The PDK used here is ASAP7 with modified .lib files: the timing, capacitance and power values were changed, while the .lef, .gds and wire RC files are unchanged. All results below are for the modified .lib, and differ from what the original PDK gives.

<file path="src/rtl/gcd_dispatch_if.sv">
// Handshake bundle for gcd_dispatch: upstream operand stream, GCD core link,
// and downstream result stream. slave is the dispatcher's view, master the environment's.
interface gcd_dispatch_if #(
    parameter int W = 4
);
    logic         in_valid;
    logic         in_ready;
    logic [W-1:0] in_a;
    logic [W-1:0] in_b;

    logic [W-1:0] core_a;
    logic [W-1:0] core_b;
    logic         core_start;
    logic [W-1:0] core_q;
    logic         core_done;

    logic         out_valid;
    logic         out_ready;
    logic [W-1:0] out_q;
    logic [W-1:0] out_a;
    logic [W-1:0] out_b;
    logic         out_err;
    logic         busy;

    modport slave (
        input  in_valid, in_a, in_b, core_q, core_done, out_ready,
        output in_ready, core_a, core_b, core_start,
               out_valid, out_q, out_a, out_b, out_err, busy
    );

    modport master (
        output in_valid, in_a, in_b, core_q, core_done, out_ready,
        input  in_ready, core_a, core_b, core_start,
               out_valid, out_q, out_a, out_b, out_err, busy
    );
endinterface

</file>
<file path="src/rtl/gcd_dispatch.sv">
// Operand FIFO feeding an external GCD core one pair at a time, with zero-operand
// bypass, a WAIT timeout and a held result stage.
//
// state | meaning
// IDLE  | waiting for a queued pair; pops the head when one is present
// ISSUE | core_start pulse, timeout counter cleared
// WAIT  | waiting for core_done or timeout
// HOLD  | result presented on out_*, released by out_ready
module gcd_dispatch #(
    parameter int W       = 4,
    parameter int DEPTH   = 4,
    parameter int TIMEOUT = 64
) (
    input logic          clk,
    input logic          rst,
    gcd_dispatch_if.slave bus
);
    localparam int AW = $clog2(DEPTH);
    localparam int CW = (TIMEOUT > 1) ? $clog2(TIMEOUT) : 1;
    localparam logic [CW-1:0] TC = CW'(TIMEOUT - 1);

    typedef enum logic [1:0] {IDLE, ISSUE, WAIT, HOLD} state_t;

    logic [W-1:0]  r_mem_a [DEPTH];
    logic [W-1:0]  r_mem_b [DEPTH];
    logic [AW-1:0] r_wptr;
    logic [AW-1:0] r_rptr;
    logic [AW:0]   r_count;

    state_t        r_state;
    logic [W-1:0]  r_a;
    logic [W-1:0]  r_b;
    logic [W-1:0]  r_q;
    logic          r_err;
    logic          r_start;
    logic          r_valid;
    logic          r_busy;
    logic [CW-1:0] r_cnt;

    logic          w_in_ready;
    logic          w_push;
    logic          w_pop;
    logic [W-1:0]  w_head_a;
    logic [W-1:0]  w_head_b;

    // Pop only sees the registered count, so a pair pushed at an edge is poppable from the next one.
    assign w_in_ready = (r_count < (AW+1)'(DEPTH));
    assign w_push     = bus.in_valid && w_in_ready;
    assign w_pop      = (r_state == IDLE) && (r_count != '0);
    assign w_head_a   = r_mem_a[r_rptr];
    assign w_head_b   = r_mem_b[r_rptr];

    always_ff @(posedge clk) begin
        if (w_push) begin
            r_mem_a[r_wptr] <= bus.in_a;
            r_mem_b[r_wptr] <= bus.in_b;
        end
    end

    always_ff @(posedge clk or negedge rst) begin
        if (!rst) begin
            r_wptr  <= '0;
            r_rptr  <= '0;
            r_count <= '0;
        end else begin
            if (w_push) r_wptr <= r_wptr + AW'(1);
            if (w_pop)  r_rptr <= r_rptr + AW'(1);
            case ({w_push, w_pop})
                2'b10:   r_count <= r_count + (AW+1)'(1);
                2'b01:   r_count <= r_count - (AW+1)'(1);
                default: r_count <= r_count;
            endcase
        end
    end

    always_ff @(posedge clk or negedge rst) begin
        if (!rst) begin
            r_state <= IDLE;
            r_a     <= '0;
            r_b     <= '0;
            r_q     <= '0;
            r_err   <= 1'b0;
            r_start <= 1'b0;
            r_valid <= 1'b0;
            r_busy  <= 1'b0;
            r_cnt   <= '0;
        end else begin
            r_start <= 1'b0;
            case (r_state)
                IDLE: begin
                    if (w_pop) begin
                        r_a    <= w_head_a;
                        r_b    <= w_head_b;
                        r_busy <= 1'b1;
                        if (w_head_a == '0 || w_head_b == '0) begin
                            r_q     <= w_head_a | w_head_b;
                            r_err   <= 1'b0;
                            r_valid <= 1'b1;
                            r_state <= HOLD;
                        end else begin
                            r_start <= 1'b1;
                            r_state <= ISSUE;
                        end
                    end
                end
                ISSUE: begin
                    r_cnt   <= '0;
                    r_state <= WAIT;
                end
                WAIT: begin
                    // core_done is tested first so it wins over a coincident timeout.
                    if (bus.core_done) begin
                        r_q     <= bus.core_q;
                        r_err   <= 1'b0;
                        r_valid <= 1'b1;
                        r_state <= HOLD;
                    end else if (r_cnt == TC) begin
                        r_q     <= '0;
                        r_err   <= 1'b1;
                        r_valid <= 1'b1;
                        r_state <= HOLD;
                    end else begin
                        r_cnt <= r_cnt + CW'(1);
                    end
                end
                HOLD: begin
                    if (bus.out_ready) begin
                        r_valid <= 1'b0;
                        r_busy  <= 1'b0;
                        r_state <= IDLE;
                    end
                end
                default: r_state <= IDLE;
            endcase
        end
    end

    assign bus.in_ready   = w_in_ready;
    assign bus.core_a     = r_a;
    assign bus.core_b     = r_b;
    assign bus.core_start = r_start;
    assign bus.out_valid  = r_valid;
    assign bus.out_q      = r_q;
    assign bus.out_a      = r_a;
    assign bus.out_b      = r_b;
    assign bus.out_err    = r_err;
    assign bus.busy       = r_busy;
endmodule
</file>
<file path="src/flat_wrapper.sv">
// flat-port wrapper written by rule: the top's interface ports become plain ports
module gcd_dispatch_flat 
#(
    parameter int W       = 4,
    parameter int DEPTH   = 4,
    parameter int TIMEOUT = 64
)
  (clk, rst, bus_in_valid, bus_in_a, bus_in_b, bus_core_q, bus_core_done, bus_out_ready, bus_in_ready, bus_core_a, bus_core_b, bus_core_start, bus_out_valid, bus_out_q, bus_out_a, bus_out_b, bus_out_err, bus_busy);
  gcd_dispatch_if #(.W(W)) bus_i ();
  input logic clk;
  input logic rst;
  input wire logic [$bits(bus_i.in_valid)-1:0] bus_in_valid;
  input wire logic [$bits(bus_i.in_a)-1:0] bus_in_a;
  input wire logic [$bits(bus_i.in_b)-1:0] bus_in_b;
  input wire logic [$bits(bus_i.core_q)-1:0] bus_core_q;
  input wire logic [$bits(bus_i.core_done)-1:0] bus_core_done;
  input wire logic [$bits(bus_i.out_ready)-1:0] bus_out_ready;
  output wire logic [$bits(bus_i.in_ready)-1:0] bus_in_ready;
  output wire logic [$bits(bus_i.core_a)-1:0] bus_core_a;
  output wire logic [$bits(bus_i.core_b)-1:0] bus_core_b;
  output wire logic [$bits(bus_i.core_start)-1:0] bus_core_start;
  output wire logic [$bits(bus_i.out_valid)-1:0] bus_out_valid;
  output wire logic [$bits(bus_i.out_q)-1:0] bus_out_q;
  output wire logic [$bits(bus_i.out_a)-1:0] bus_out_a;
  output wire logic [$bits(bus_i.out_b)-1:0] bus_out_b;
  output wire logic [$bits(bus_i.out_err)-1:0] bus_out_err;
  output wire logic [$bits(bus_i.busy)-1:0] bus_busy;
  assign bus_i.in_valid = bus_in_valid;
  assign bus_i.in_a = bus_in_a;
  assign bus_i.in_b = bus_in_b;
  assign bus_i.core_q = bus_core_q;
  assign bus_i.core_done = bus_core_done;
  assign bus_i.out_ready = bus_out_ready;
  assign bus_in_ready = bus_i.in_ready;
  assign bus_core_a = bus_i.core_a;
  assign bus_core_b = bus_i.core_b;
  assign bus_core_start = bus_i.core_start;
  assign bus_out_valid = bus_i.out_valid;
  assign bus_out_q = bus_i.out_q;
  assign bus_out_a = bus_i.out_a;
  assign bus_out_b = bus_i.out_b;
  assign bus_out_err = bus_i.out_err;
  assign bus_busy = bus_i.busy;
  gcd_dispatch #(.W(W), .DEPTH(DEPTH), .TIMEOUT(TIMEOUT)) u_core (.clk(clk), .rst(rst), .bus(bus_i));
endmodule
</file>
<file path="config.mk">
export PLATFORM = asap7
export DESIGN_NAME = gcd_dispatch_flat
export DESIGN_NICKNAME = d
export VERILOG_FILES = /design/src/rtl/gcd_dispatch_if.sv /design/src/rtl/gcd_dispatch.sv /design/src/flat_wrapper.sv
export SDC_FILE = /design/constraint.sdc
export NUM_CORES = 1
export LEC_CHECK = 0
export ABC_CLOCK_PERIOD_IN_PS = 606
export BUFFER_PORTS_ARGS = -buffer_cell BUFx2_ASAP7_75t_R
export CAP_MARGIN = 15
export CELL_PAD_IN_SITES_DETAIL_PLACEMENT = 1
export CELL_PAD_IN_SITES_GLOBAL_PLACEMENT = 1
export CORE_UTILIZATION = 45
export CORNER = TC
export DETAILED_ROUTE_END_ITERATION = 6
export PLACE_DENSITY = 0.74
export RECOVER_POWER = 100
export SLEW_MARGIN = 20
export SYNTH_ARGS = -nofsm -noshare
export SYNTH_HDL_FRONTEND = slang
export SYNTH_SLANG_ARGS = --single-unit
export TC_NLDM_LIB_FILES = /design/modified/asap7sc7p5t_AO_RVT_TT_nldm_211120.lib /design/modified/asap7sc7p5t_INVBUF_RVT_TT_nldm_220122.lib /design/modified/asap7sc7p5t_OA_RVT_TT_nldm_211120.lib /design/modified/asap7sc7p5t_SIMPLE_RVT_TT_nldm_211120.lib /design/modified/asap7sc7p5t_SEQ_RVT_TT_nldm_220123.lib
</file>
<file path="constraint.sdc">
# times in ps, capacitances in fF
create_clock -name clk -period 606 [get_ports clk]
set_clock_uncertainty 20 [all_clocks]
set_input_delay 30.3 -clock clk [delete_from_list [all_inputs] [get_ports clk]]
set_output_delay 30.3 -clock clk [all_outputs]
set_load 10 [all_outputs]
</file>
<file path="asap7_excerpts/config.mk">
# Some lines of asap7/config.mk
# The design's config.mk overrides what is set with ?=.
export DONT_USE_CELLS          = *x1p*_ASAP7* *xp*_ASAP7*
export DONT_USE_CELLS          += SDF* ICG*
export IO_PLACER_H             ?= M4
export IO_PLACER_V             ?= M5
export MIN_ROUTING_LAYER       ?= M2
export MIN_CLK_ROUTING_LAYER   ?= M4
export MAX_ROUTING_LAYER       ?= M7
</file>
<file path="asap7_excerpts/tech.lef">
# Some lines of asap7/lef/asap7_tech_1x_201209.lef
LAYER M2
  TYPE ROUTING ;
  DIRECTION HORIZONTAL ;
  WIDTH 0.018 ;
  PITCH 0.045 0.036 ;
END M2
LAYER M3
  TYPE ROUTING ;
  DIRECTION VERTICAL ;
  PITCH 0.036 ;
  WIDTH 0.018 ;
END M3
LAYER M4
  TYPE ROUTING ;
  DIRECTION HORIZONTAL ;
  PITCH 0.048 ;
  WIDTH 0.024 ;
END M4
LAYER M5
  TYPE ROUTING ;
  DIRECTION VERTICAL ;
  PITCH 0.048 ;
  WIDTH 0.024 ;
END M5
LAYER M6
  TYPE ROUTING ;
  DIRECTION HORIZONTAL ;
  PITCH 0.064 ;
  WIDTH 0.032 ;
END M6
LAYER M7
  TYPE ROUTING ;
  DIRECTION VERTICAL ;
  PITCH 0.064 ;
  WIDTH 0.032 ;
  TYPE ROUTING ;
  DIRECTION VERTICAL ;
END M7
# Some lines of asap7/lef/asap7sc7p5t_28_R_1x_220121a.lef
SITE asap7sc7p5t
  CLASS CORE ;
  SIZE 0.054 BY 0.270 ;
END asap7sc7p5t
</file>
<file path="asap7_excerpts/setRC.tcl">
# Some lines of asap7/setRC.tcl
# kohm/um and fF/um, for estimates until the routed wires are extracted.
set_layer_rc -layer M2 -resistance 4.62311E-02 -capacitance 1.84542E-01
set_layer_rc -layer M3 -resistance 3.63251E-02 -capacitance 1.53955E-01
set_layer_rc -layer M4 -resistance 2.03083E-02 -capacitance 1.89434E-01
set_layer_rc -layer M5 -resistance 1.93005E-02 -capacitance 1.71593E-01
set_layer_rc -layer M6 -resistance 1.18619E-02 -capacitance 1.76146E-01
set_layer_rc -layer M7 -resistance 1.25311E-02 -capacitance 1.47030E-01
set_wire_rc -signal -resistance 3.23151E-02 -capacitance 1.73323E-01
set_wire_rc -clock -resistance 5.13971E-02 -capacitance 1.44549E-01
</file>
<file path="asap7_excerpts/modified/cells.lib">
/* Modified .lib (not the original ASAP7 values) */
/* Excerpt of the modified library that the flow read. Cells: for some kinds of gate, the type with
   the most total area after synthesis (run 1). Some cells of the worst setup path after layout (run
   1) are included. Some of that path's arcs have their delay table, with only the index points near
   the path's slews and loads. Where several tables fit an arc's edges, the slowest sets its delay;
   tables that set no delay on this path are left out. The other tables are samples, cut to their
   first index points. All files have the units and conditions of the first. Everything else is left
   out. */
/* /design/modified/asap7sc7p5t_AO_RVT_TT_nldm_211120.lib (modified) */
library (asap7sc7p5t_AO_RVT_TT_nldm_211120) {
  delay_model : table_lookup;
  capacitive_load_unit (1,ff);
  leakage_power_unit : "1pW";
  time_unit : "1ps";
  voltage_unit : "1V";
  nom_voltage : 0.7;
  lu_table_template (delay_template_7x7_x1) {
    variable_1 : input_net_transition;
    variable_2 : total_output_net_capacitance;
  }
  power_lut_template (power_template_7x7_x1) {
    variable_1 : input_transition_time;
    variable_2 : total_output_net_capacitance;
  }
  cell (AO211x2_ASAP7_75t_R) {
    area : 0.23328;
    leakage_power () {
      value : 133.313;
    }
    pin (Y) {
      direction : output;
      function : "(A1 * A2) + (B) + (C)";
      max_capacitance : 92.16;
      internal_power () {
        related_pin : "C";
        when : "(!A1 * !A2 * !B)";
        rise_power (power_template_7x7_x1) {
          index_1 ("5, 10");
          index_2 ("1.44, 2.88, 5.76");
          values ( \
            "0.180224, 0.18978, 0.200111", \
            "0.171409, 0.180698, 0.190903" \
          );
        }
      }
    }
    pin (A1) {
      direction : input;
      capacitance : 1.23033;
    }
    pin (A2) {
      direction : input;
      capacitance : 1.15925;
    }
    pin (B) {
      direction : input;
      capacitance : 1.11538;
    }
    pin (C) {
      direction : input;
      capacitance : 1.16942;
    }
  }
  cell (AO32x2_ASAP7_75t_R) {
    area : 0.13122;
    pin (Y) {
      direction : output;
      function : "(A1 * A2 * A3) + (B1 * B2)";
      max_capacitance : 92.16;
      timing () {
        related_pin : "B1";
        timing_sense : positive_unate;
        timing_type : combinational;
        when : "(A1 * A2 * !A3 * B2)";
        cell_fall (delay_template_7x7_x1) {
          index_1 ("20, 40, 80");
          index_2 ("1.44, 2.88, 5.76");
          values ( \
            "23.8338, 26.2577, 30.1402", \
            "27.8478, 30.2692, 34.1524", \
            "34.952, 37.4299, 41.3549" \
          );
        }
      }
    }
    pin (A1) {
      direction : input;
      capacitance : 0.691423;
    }
    pin (A2) {
      direction : input;
      capacitance : 0.566652;
    }
    pin (A3) {
      direction : input;
      capacitance : 0.631033;
    }
    pin (B1) {
      direction : input;
      capacitance : 0.604471;
    }
    pin (B2) {
      direction : input;
      capacitance : 0.545828;
    }
  }
}
/* /design/modified/asap7sc7p5t_INVBUF_RVT_TT_nldm_220122.lib (modified) */
library (asap7sc7p5t_INVBUF_RVT_TT_nldm_211120) {
  lu_table_template (delay_template_7x7_x1) {
    variable_1 : input_net_transition;
    variable_2 : total_output_net_capacitance;
  }
  cell (BUFx2_ASAP7_75t_R) {
    area : 0.0729;
    leakage_power () {
      value : 141.883;
    }
    pin (Y) {
      direction : output;
      function : "A";
      max_capacitance : 92.16;
      timing () {
        related_pin : "A";
        timing_sense : positive_unate;
        timing_type : combinational;
        cell_rise (delay_template_7x7_x1) {
          index_1 ("5, 10, 20");
          index_2 ("1.44, 2.88");
          values ( \
            "12.8543, 15.371", \
            "14.2036, 16.6675", \
            "16.6558, 19.1363" \
          );
        }
      }
    }
    pin (A) {
      direction : input;
      capacitance : 0.667849;
    }
  }
  cell (INVx1_ASAP7_75t_R) {
    area : 0.04374;
    leakage_power () {
      value : 33.7648;
    }
    pin (Y) {
      direction : output;
      function : "!A";
      max_capacitance : 46.08;
      timing () {
        related_pin : "A";
        timing_sense : negative_unate;
        timing_type : combinational;
        cell_rise (delay_template_7x7_x1) {
          index_1 ("40, 80");
          index_2 ("11.52, 23.04, 46.08");
          values ( \
            "50.0104, 86.2384, 159.033", \
            "62.3626, 98.424, 170.813" \
          );
        }
      }
    }
    pin (A) {
      direction : input;
      capacitance : 0.874098;
    }
  }
}
/* /design/modified/asap7sc7p5t_OA_RVT_TT_nldm_211120.lib (modified) */
library (asap7sc7p5t_OA_RVT_TT_nldm_211120) {
  lu_table_template (delay_template_7x7_x1) {
    variable_1 : input_net_transition;
    variable_2 : total_output_net_capacitance;
  }
  cell (OA21x2_ASAP7_75t_R) {
    area : 0.10206;
    leakage_power () {
      value : 147.592;
    }
    pin (Y) {
      direction : output;
      function : "(A1 * B) + (A2 * B)";
      max_capacitance : 92.16;
      timing () {
        related_pin : "A1";
        timing_sense : positive_unate;
        timing_type : combinational;
        cell_rise (delay_template_7x7_x1) {
          index_1 ("5, 10");
          index_2 ("1.44, 2.88");
          values ( \
            "12.2002, 14.3334", \
            "13.0799, 15.2116" \
          );
        }
      }
    }
    pin (A1) {
      direction : input;
      capacitance : 0.621246;
    }
    pin (A2) {
      direction : input;
      capacitance : 0.655078;
    }
    pin (B) {
      direction : input;
      capacitance : 0.641372;
    }
  }
}
/* /design/modified/asap7sc7p5t_SIMPLE_RVT_TT_nldm_211120.lib (modified) */
library (asap7sc7p5t_SIMPLE_RVT_TT_nldm_211120) {
  lu_table_template (delay_template_7x7_x1) {
    variable_1 : input_net_transition;
    variable_2 : total_output_net_capacitance;
  }
  power_lut_template (power_template_7x7_x1) {
    variable_1 : input_transition_time;
    variable_2 : total_output_net_capacitance;
  }
  cell (AND2x2_ASAP7_75t_R) {
    area : 0.08748;
    leakage_power () {
      value : 83.8802;
    }
    pin (Y) {
      direction : output;
      function : "(A * B)";
      max_capacitance : 92.16;
    }
    pin (A) {
      direction : input;
      capacitance : 0.536492;
    }
    pin (B) {
      direction : input;
      capacitance : 0.584217;
    }
  }
  cell (AND4x1_ASAP7_75t_R) {
    area : 0.10206;
    pin (Y) {
      direction : output;
      function : "(A * B * C * D)";
      max_capacitance : 46.08;
      timing () {
        related_pin : "B";
        timing_sense : positive_unate;
        timing_type : combinational;
        cell_rise (delay_template_7x7_x1) {
          index_1 ("10, 20, 40");
          index_2 ("0.72, 1.44");
          values ( \
            "18.6012, 21.2604", \
            "19.9974, 22.6502", \
            "22.8067, 25.4907" \
          );
        }
      }
    }
    pin (A) {
      direction : input;
      capacitance : 0.660028;
    }
    pin (B) {
      direction : input;
      capacitance : 0.613298;
    }
    pin (C) {
      direction : input;
      capacitance : 0.609727;
    }
    pin (D) {
      direction : input;
      capacitance : 0.630235;
    }
  }
  cell (NAND2x1_ASAP7_75t_R) {
    area : 0.08748;
    leakage_power () {
      value : 50.1795;
    }
    pin (Y) {
      direction : output;
      function : "(!A) + (!B)";
      max_capacitance : 46.08;
      timing () {
        related_pin : "A";
        timing_sense : negative_unate;
        timing_type : combinational;
        cell_fall (delay_template_7x7_x1) {
          index_1 ("20, 40");
          index_2 ("2.88, 5.76");
          values ( \
            "18.2912, 26.8995", \
            "22.3674, 31.9045" \
          );
        }
      }
    }
    pin (A) {
      direction : input;
      capacitance : 1.109;
    }
    pin (B) {
      direction : input;
      capacitance : 1.10917;
    }
  }
  cell (NOR2x1_ASAP7_75t_R) {
    area : 0.08748;
    leakage_power () {
      value : 81.2422;
    }
    pin (Y) {
      direction : output;
      function : "(!A * !B)";
      max_capacitance : 46.08;
      timing () {
        related_pin : "A";
        timing_sense : negative_unate;
        timing_type : combinational;
        cell_rise (delay_template_7x7_x1) {
          index_1 ("5, 10, 20");
          index_2 ("0.72, 1.44");
          values ( \
            "9.30614, 12.1194", \
            "10.8138, 13.6492", \
            "13.2076, 16.3627" \
          );
        }
      }
      internal_power () {
        related_pin : "B";
        rise_power (power_template_7x7_x1) {
          index_1 ("5, 10");
          index_2 ("0.72, 1.44, 2.88");
          values ( \
            "0.246327, 0.251155, 0.254624", \
            "0.238518, 0.245946, 0.248007" \
          );
        }
      }
    }
    pin (A) {
      direction : input;
      capacitance : 1.30177;
    }
    pin (B) {
      direction : input;
      capacitance : 1.32233;
    }
  }
  cell (OR3x1_ASAP7_75t_R) {
    area : 0.08748;
    leakage_power () {
      value : 72.1141;
    }
    pin (Y) {
      direction : output;
      function : "(A) + (B) + (C)";
      max_capacitance : 46.08;
      timing () {
        related_pin : "A";
        timing_sense : positive_unate;
        timing_type : combinational;
        cell_rise (delay_template_7x7_x1) {
          index_1 ("5, 10");
          index_2 ("0.72, 1.44, 2.88");
          values ( \
            "12.5064, 15.3831, 20.8499", \
            "14.0816, 16.9528, 22.4282" \
          );
        }
      }
    }
    pin (A) {
      direction : input;
      capacitance : 0.68615;
    }
    pin (B) {
      direction : input;
      capacitance : 0.641552;
    }
    pin (C) {
      direction : input;
      capacitance : 0.641884;
    }
  }
  cell (TIEHIx1_ASAP7_75t_R) {
    area : 0.04374;
    leakage_power () {
      value : 0.508563;
    }
    pin (H) {
      direction : output;
      function : "1";
    }
  }
  cell (XNOR2x2_ASAP7_75t_R) {
    area : 0.16038;
    leakage_power () {
      value : 267.287;
    }
    pin (Y) {
      direction : output;
      function : "(A * B) + (!A * !B)";
      max_capacitance : 92.16;
      timing () {
        related_pin : "A";
        timing_sense : positive_unate;
        timing_type : combinational;
        when : "B";
        cell_rise (delay_template_7x7_x1) {
          index_1 ("5, 10");
          index_2 ("1.44, 2.88");
          values ( \
            "16.3112, 19.0639", \
            "17.1712, 19.9236" \
          );
        }
      }
    }
    pin (A) {
      direction : input;
      capacitance : 1.05047;
    }
    pin (B) {
      direction : input;
      capacitance : 1.01558;
    }
  }
}
/* /design/modified/asap7sc7p5t_SEQ_RVT_TT_nldm_220123.lib (modified) */
library (asap7sc7p5t_SEQ_RVT_TT_nldm_220123) {
  lu_table_template (delay_template_7x7) {
    variable_1 : input_net_transition;
    variable_2 : total_output_net_capacitance;
  }
  power_lut_template (passive_power_template_7x1) {
    variable_1 : input_transition_time;
  }
  cell (DFFASRHQNx1_ASAP7_75t_R) {
    area : 0.37908;
    leakage_power () {
      value : 236.615;
    }
    pin (QN) {
      direction : output;
      function : "IQN";
      max_capacitance : 46.08;
      timing () {
        related_pin : "CLK";
        timing_sense : non_unate;
        timing_type : rising_edge;
        cell_fall (delay_template_7x7) {
          index_1 ("20, 40");
          index_2 ("5.76, 11.52, 23.04");
          values ( \
            "49.7279, 62.2682, 84.7571", \
            "53.0175, 65.5667, 88.0382" \
          );
        }
      }
    }
    pin (CLK) {
      direction : input;
      capacitance : 0.55085;
      internal_power () {
        when : "(!D * !RESETN * !SETN * !QN)";
        rise_power (passive_power_template_7x1) {
          index_1 ("5, 10");
          values ( \
            "0.213611, 0.211286" \
          );
        }
      }
    }
    pin (D) {
      direction : input;
      capacitance : 0.668398;
    }
    pin (RESETN) {
      direction : input;
      capacitance : 0.88035;
    }
    pin (SETN) {
      direction : input;
      capacitance : 1.28455;
    }
    ff (IQN,IQNN) {
      clear : "!SETN";
      clocked_on : "CLK";
      next_state : "!D";
      preset : "!RESETN";
    }
  }
}
</file>
(results with the modified .lib)
# The excerpt's cells in the synthesized netlist (run 1)
[synth_cells_by_type]
columns = ["lib_cell", "n", "total_area_um2"]
rows = [
  ["DFFASRHQNx1", 31, 11.751],
  ["AO211x2", 16, 3.732],
  ["NOR2x1", 35, 3.062],
  ["OA21x2", 19, 1.939],
  ["NAND2x1", 21, 1.837],
  ["BUFx2", 19, 1.385],
  ["AND2x2", 14, 1.225],
  ["INVx1", 25, 1.094],
  ["AND4x1", 8, 0.816],
  ["OR3x1", 9, 0.787],
  ["XNOR2x2", 4, 0.642],
  ["AO32x2", 1, 0.131],
  ["TIEHIx1", 1, 0.044],
  ["other types (21)", 124, 19.391],
  ["total", 327, 47.837],
]

# Slew, load and delay along the final worst setup path (run 1)
# Loads are pin plus wire capacitance. Wire resistance can move a delay away from a plain table lookup.
[layout_path_start]
path_kind = "register to register"
launch_clk_at_ps = 50.3
[layout_path_arcs]
columns = ["lib_cell", "arc", "edges", "input_wire_delay_ps", "input_slew_ps", "fanout", "load_cap_fF", "arc_delay_ps", "out_arrival_ps"]
rows = [
  ["DFFASRHQNx1", "CLK->QN", "rise->fall", 0.0, 30.6, 18, 15.62, 71.1, 121.4],
  ["INVx1", "A->Y", "fall->rise", 1.7, 73.3, 19, 23.65, 96.6, 219.8],
  ["AO211x2", "A1->Y", "rise->rise", 4.0, 178.1, 2, 1.90, 39.2, 262.9],
  ["AND4x1", "B->Y", "rise->rise", 0.1, 11.2, 1, 0.73, 18.8, 281.8],
  ["AO221x1", "A1->Y", "rise->rise", 0.1, 9.3, 7, 6.48, 30.9, 312.8],
  ["NAND2x1", "A->Y", "rise->fall", 0.8, 39.0, 6, 4.85, 28.5, 342.1],
  ["AO32x2", "B1->Y", "fall->fall", 0.2, 38.9, 1, 0.79, 26.5, 368.8],
]
[layout_capture]
arrival_ps = 368.9
required_ps = 632.3
setup_slack_ps = 263.4

(results with the modified .lib)
==> flow_summary_export.csv, run 1 <==
group,metric,value,unit
run_status,status,"complete, no violations",
logic_synthesis,yosys.cell_types.count,34,
timing,tns,0,ps
power,ir_drop,0.00492,V
route,routed_via_density,6.17,
logic_synthesis,netlist_area,47.8,um2
timing,finalCritPeriodShare,56.5,%
route,first_pass_iters,3,
timing,tightestPinTransition,178,ps
clock_network,clockBufferDepth,2,
route,drtIter0Drc,36,
route,routed_wirelength,864,um
logic_synthesis,syn-instance-count,327,
worst_setup_path,critPathArrivalTime,369,ps
logic_synthesis,synth_flop_cell,"DFFHQNx1",
power,powerDensity,14200,nW/um2
route,ant_nets,0,
clock_network,cts_tree,"built",
logic_synthesis,ys_ff_latch,63,
floorplanning,dieArea,152,um2
floorplanning,core,102,um2
place,hpwl,621,um
min_path,hp-class,"input port to flip-flop",
clock_network,clk_pin_slew,31,ps
run,drv_cap,0,
logic_synthesis,synth_compound_area_share,24.5,%
global_routing,grt-ovfl-total,0,
logic_synthesis,netlist.area_leader.share,24.6,%
timing,setup_violations,0,
route,wl_per_cell,1.71,um
place,gp_congestion,0.533,
layout,fin_area,56.2,um2
route,drc_errors,0,
logic_synthesis,yosysTopAreaCell,"DFFASRHQNx1",
floorplanning,die_width,12.3,um
logic_synthesis,avgSynthCellArea,0.146,um2
timing,hold_violations,0,
logic_synthesis,synthArstFlopShare,49.2,%
worst_setup_path,required,632,ps
worst_setup_path,critical_path.startpoint_type,"flip-flop",
global_routing,grt_max_degree,29,
global_routing,track_usage,7.42,%
logic_synthesis,synth_seq_area_share,44.1,%
floorplanning,initial_core_util,46.7,%
layout,fin_cells,504,
floorplanning,ios,42,
timing,slew_viol_final,0,
floorplanning,rows,37,
layout,final_util,54.9,%
timing,slew-limit-headroom,44.3,%
clock_network,cts_sinks,63,
logic_synthesis,synth_comb_area_leader,"compound AO/OA/AOI/OAI gates",
place,postPlaceCellArea,51.8,um2
timing,grt_setup_unrepaired,"false",
route,vias,3111,
logic_synthesis,synthXorXnorAreaFrac,2.01,%
floorplanning,die-height,12.3,um
logic_synthesis,synth-simple-area-share,21.3,%
clock_network,postCtsSetupRepairBufs,0,
global_routing,grt_pass1_vias,3117,
clock_network,insertion_delay,52,ps
worst_setup_path,critPathCaptureType,"flip-flop",
layout,layout.nets,442,
place,dp.cells,447,
layout,area_delta_synth_final,17.6,%
global_routing,grt_pass1_wl,1450,um
clock_network,cts-htree-levels,3,
logic_synthesis,yosys_warnings,1,
clock_network,clockRootBuffer,"BUFx2",
worst_setup_path,path_class,"flip-flop to flip-flop",
logic_synthesis,synthAdderAreaFrac,0,%
timing,timing.final.crit_period,343,ps
power,total_leakage_power,32.2,nW
timing,max_freq,2920,MHz
clock_network,cts_made_buffers,9,
logic_synthesis,synth_area_leaders,"DFFASRHQNx1, DFFHQNx1, AO211x2",
layout,drive_above_1_share,39.1,%
place,numPortBuffers,41,
power,total_power,799,uW
worst_setup_path,critPathMaxFanout,19,
layout,antenna-diode-count,0,
worst_setup_path,r2r_slack,263,ps
-- flip-flops by register name, summed over array words and instances, names as in the netlist, 3 cells and up --
name	flops
u_core.bus.core_a	4
u_core.r_count	3
u_core.r_cnt	6
u_core.r_mem_b	16
u_core.r_mem_a	16
u_core.bus.out_q	4
u_core.bus.core_b	4
-- worst max-delay path: stages (launching register included) --
cell and delay (ps):
DFFASRHQNx1 71, INVx1 97, AO211x2 39, AND4x1 19
AO221x1 31, NAND2x1 29, AO32x2 27
-- through the flow --
stage / hold WS, ps / worst slack (ps)
floorplan: -1.97 / 384
global placement: 13.3 / 356
detailed placement: 13.3 / 351
CTS: 0.417 / 344
global route: 0.804 / 252
finish: 2.86 / 263
-- per-layer routing --
| layer | part of all wire, % | wire length [um] | GRT usage, % | up-vias |
|---|---|---|---|---|
| M1 | - | - | - | 1257 |
| M2 | 43 | 374 | 17.2 | 1704 |
| M3 | 47 | 405 | 14.5 | 123 |
| M4 | 7.1 | 61 | 2.39 | 27 |
| M5 | 2.7 | 23 | 2.28 | 0 |
| M6 | 0 | 0 | 0 | 0 |
| M7 | 0 | 0 | 0 | - |
-- synthesized netlist by cell type (9+ instances only) --
cell,n
OA21x2,19
NOR2x1,35
DFFHQNx1,32
NAND2x1,21
OR3x1,9
AND2x2,14
BUFx2,19
DFFASRHQNx1,31
AO21x1,42
AO211x2,16
INVx1,25
AND3x1,9
-- final cells by class --
class / count / area, um2
fillers: 726 / 46.2
clock buffers: 11 / 1.30
flip-flops and latches: 63 / 21.1
well taps: 74 / 2.16
multi-input cells: 211 / 22.8
inverters: 27 / 1.21
clock inverters: 5 / 0.379
repair buffers: 82 / 5.98
tie cells: 31 / 1.36
-- layout by cell type (no fill, tap or decap), types with 3 or more instances in the layout --
master and count:
BUFx2 91, NOR2x1 35, OA21x2 19, AO22x1 3, OR2x2 5, OAI21x1 6
DFFHQNx1 32, XNOR2x2 4, OR3x1 9, NAND2x1 22, INVx1 26, AO211x2 16
AND2x4 6, AND4x1 8, TIEHIx1 31, AND3x1 9, AND2x2 14, DFFASRHQNx1 31
INVx3 3, AO21x1 42
-- logic make-up (layout without fill, tap and decap cells) --
logic type      count (synthesis)  count (layout)
flops                          63              63
other cells                     1              31
xor+xnor                        6               6
simple gates                  110             110
buf+inv                        52             125
compound gates                 95              95
-- final timing paths --
| path | start | endpoint | cells past startpoint |
|---|---|---|---|
| max reg2reg | u_core.r_rptr[0] | u_core.bus.out_err | 6 |
| max in group asynchronous | rst | u_core.r_rptr[0] | 4 |
| min | bus_in_valid | u_core.r_count[2] | 5 |
| min reg2reg | u_core.bus.busy | u_core.bus.busy | 1 |
| min in group asynchronous | rst | u_core.r_cnt[3] | 3 |
| max | u_core.r_rptr[0] | u_core.bus.out_err | 6 |
-- report_power, final --
part / internal (mW) / switching [mW]
Clock: 0.0453 / 0.0575
Sequential: 0.173 / 0.0743
Combinational: 0.203 / 0.246
-- timing repair --
item                                    in CTS  in global routing
hold buffers                                39                  2
hold endpoints to repair                    71                  5
endpoints found under the setup margin       0                  0
resized for setup                            0                  0
(Power assumes the default switching activity.)
==> run 2, diff against run 1 <==
ABC_CLOCK_PERIOD_IN_PS = 315   (was 606)
CORE_UTILIZATION = 43   (was 45)
clock period = 315 ps   (was 606 ps; I/O delays follow)
(results with the modified .lib)
==> run 2 against run 1 <==
Wire length is 7.6% higher. Core utilization is 0.36 points lower. Setup slack worse by 220 ps. Die area is 3.9% higher. Critical endpoint unchanged.
==> flow_summary_export.csv, run 2 (same netlist as run 1, synthesis figures left out) <==
group,metric,value,unit
power,ir_drop,0.0102,V
route,wl_per_cell,1.74,um
floorplanning,core,107,um2
timing,max_freq,3740,MHz
clock_network,cts_made_buffers,9,
power,power_frac_comb,57.2,%
place,hpwl,627,um
power,seq_power_share,29.6,%
route,first_pass_iters,3,
route,routed_wirelength,930,um
route,ant_nets,0,
power,clkPwrFrac,13.2,%
clock_network,clockRootBuffer,"BUFx2",
worst_setup_path,required,335,ps
worst_setup_path,critical_path.startpoint_type,"flip-flop",
global_routing,grt_pass1_vias,3213,
clock_network,cts-htree-levels,3,
timing,setup_violations,0,
timing,timing.final.crit_period,267,ps
power,powerDensity,27300,nW/um2
place,gp_congestion,0.528,
worst_setup_path,critPathCaptureType,"flip-flop",
worst_setup_path,path_class,"flip-flop to flip-flop",
min_path,hp-class,"input port to flip-flop",
layout,layout.nets,469,
route,vias,3216,
route,drc_errors,0,
timing,fin_worst_hold_slack,3.75,ps
floorplanning,die-height,12.5,um
layout,area_delta_synth_final,22.5,%
worst_setup_path,critPathMaxFanout,17,
floorplanning,ios,42,
timing,tightestPinTransition,129,ps
power,total_power,1.60,mW
global_routing,track_usage,7.53,%
worst_setup_path,critPathArrivalTime,287,ps
global_routing,grt_pass1_wl,1550,um
layout,final_util,54.5,%
run_status,status,"complete, no violations",
clock_network,post_cts_resized,0,
layout,reg_top3,"u_core.r_mem_a: 16 flops, u_core.r_mem_b: 16 flops, u_core.r_cnt: 6 flops",
power,total_leakage_power,34.9,nW
clock_network,cts_sinks,63,
floorplanning,initial_core_util,44.5,%
floorplanning,dieArea,157,um2
layout,drive_above_1_share,43.1,%
worst_setup_path,rr_worst_depth,7,
timing,grt_setup_unrepaired,"false",
floorplanning,die_width,12.5,um
route,routed_via_density,6.03,
clock_network,clockBufferDepth,2,
global_routing,grt_max_degree,32,
layout,layout_common_cells,"BUFx2, AO21x1, NOR2x1",
power,internal_power,852,uW
timing,slew_viol_final,0,
floorplanning,rows,38,
clock_network,cts_tree,"built",
run,drv_cap,0,
timing,finalCritPeriodShare,84.8,%
clock_network,clk_pin_slew,32,ps
timing,tns,0,ps
power,p_switching,745,uW
timing,hold_violations,0,
global_routing,grt-ovfl-total,0,
layout,mostFrequentLayoutCell,"BUFx2",
place,numPortBuffers,41,
layout,antenna-diode-count,0,
timing,slew-limit-headroom,59.8,%
clock_network,insertion_delay,51,ps
route,drtIter0Drc,82,
power,p_sw_share,46.6,%
min_path,hold_path_depth,5,
-- run 2: layout make-up --
cell class              instances  area, um2
well taps                      76       2.22
clock buffers                  13       1.59
clock inverters                 3      0.204
fillers                       784       48.9
flip-flops and latches         63       21.1
multi-input cells             211       22.8
tie cells                      31       1.36
repair buffers                109       7.95
inverters                      27       1.36
-- run 2: layer usage --
layer	global-route usage (%)	vias up	wire, um
M1	-	1311	-
M2	17.3	1758	400
M3	14.9	118	454
M4	2.40	29	52
M5	2.23	0	21
M6	0	0	0
M7	0	-	0
-- run 2: final timing paths --
path | startpoint | end | slack, ps
max in group asynchronous | rst | u_core.bus.core_b[0] | 240
min in group asynchronous | rst | u_core.r_wptr[1] | 6
max | u_core.r_rptr[0] | u_core.bus.out_err | 48
max reg2reg | u_core.r_rptr[0] | u_core.bus.out_err | 48
min reg2reg | u_core.bus.out_valid | u_core.bus.out_valid | 12
min | bus_core_done | u_core.r_cnt[4] | 4
-- run 2: worst max-delay path: stages, from the launching register on --
cell         delay (ps)
DFFASRHQNx1          60
BUFx2                41
AND2x2               20
AO211x2              15
AND4x1               11
AO221x1              33
NAND2x2              30
AO32x2               21
-- run 2: timing repair --
item | 4_1_cts | 5_1_grt
hold endpoints to repair | 78 | 1
setup buffers | 0 | 0
hold buffers | 66 | 1
-- run 2: power by group through the flow --
stage	clock network (mW)	logic [mW]	registers [mW]
global placement	0	0.852	0.480
floorplan	0	0.837	0.445
CTS	0.212	0.916	0.474
finish	0.211	0.914	0.472
detailed placement	0	0.862	0.481
global route	0.222	0.952	0.483
-- run 2: through the flow --
step / setup WS (ps) / instance area, um2 / std cells
after floorplan: 92.8 / 49.1 / 357
after global placement: 76.3 / 51.9 / 450
after detailed placement: 72.2 / 51.9 / 450
after CTS: 66.2 / 58.6 / 532
after global routing: 39.1 / 58.6 / 533
final: 47.9 / 58.6 / 533
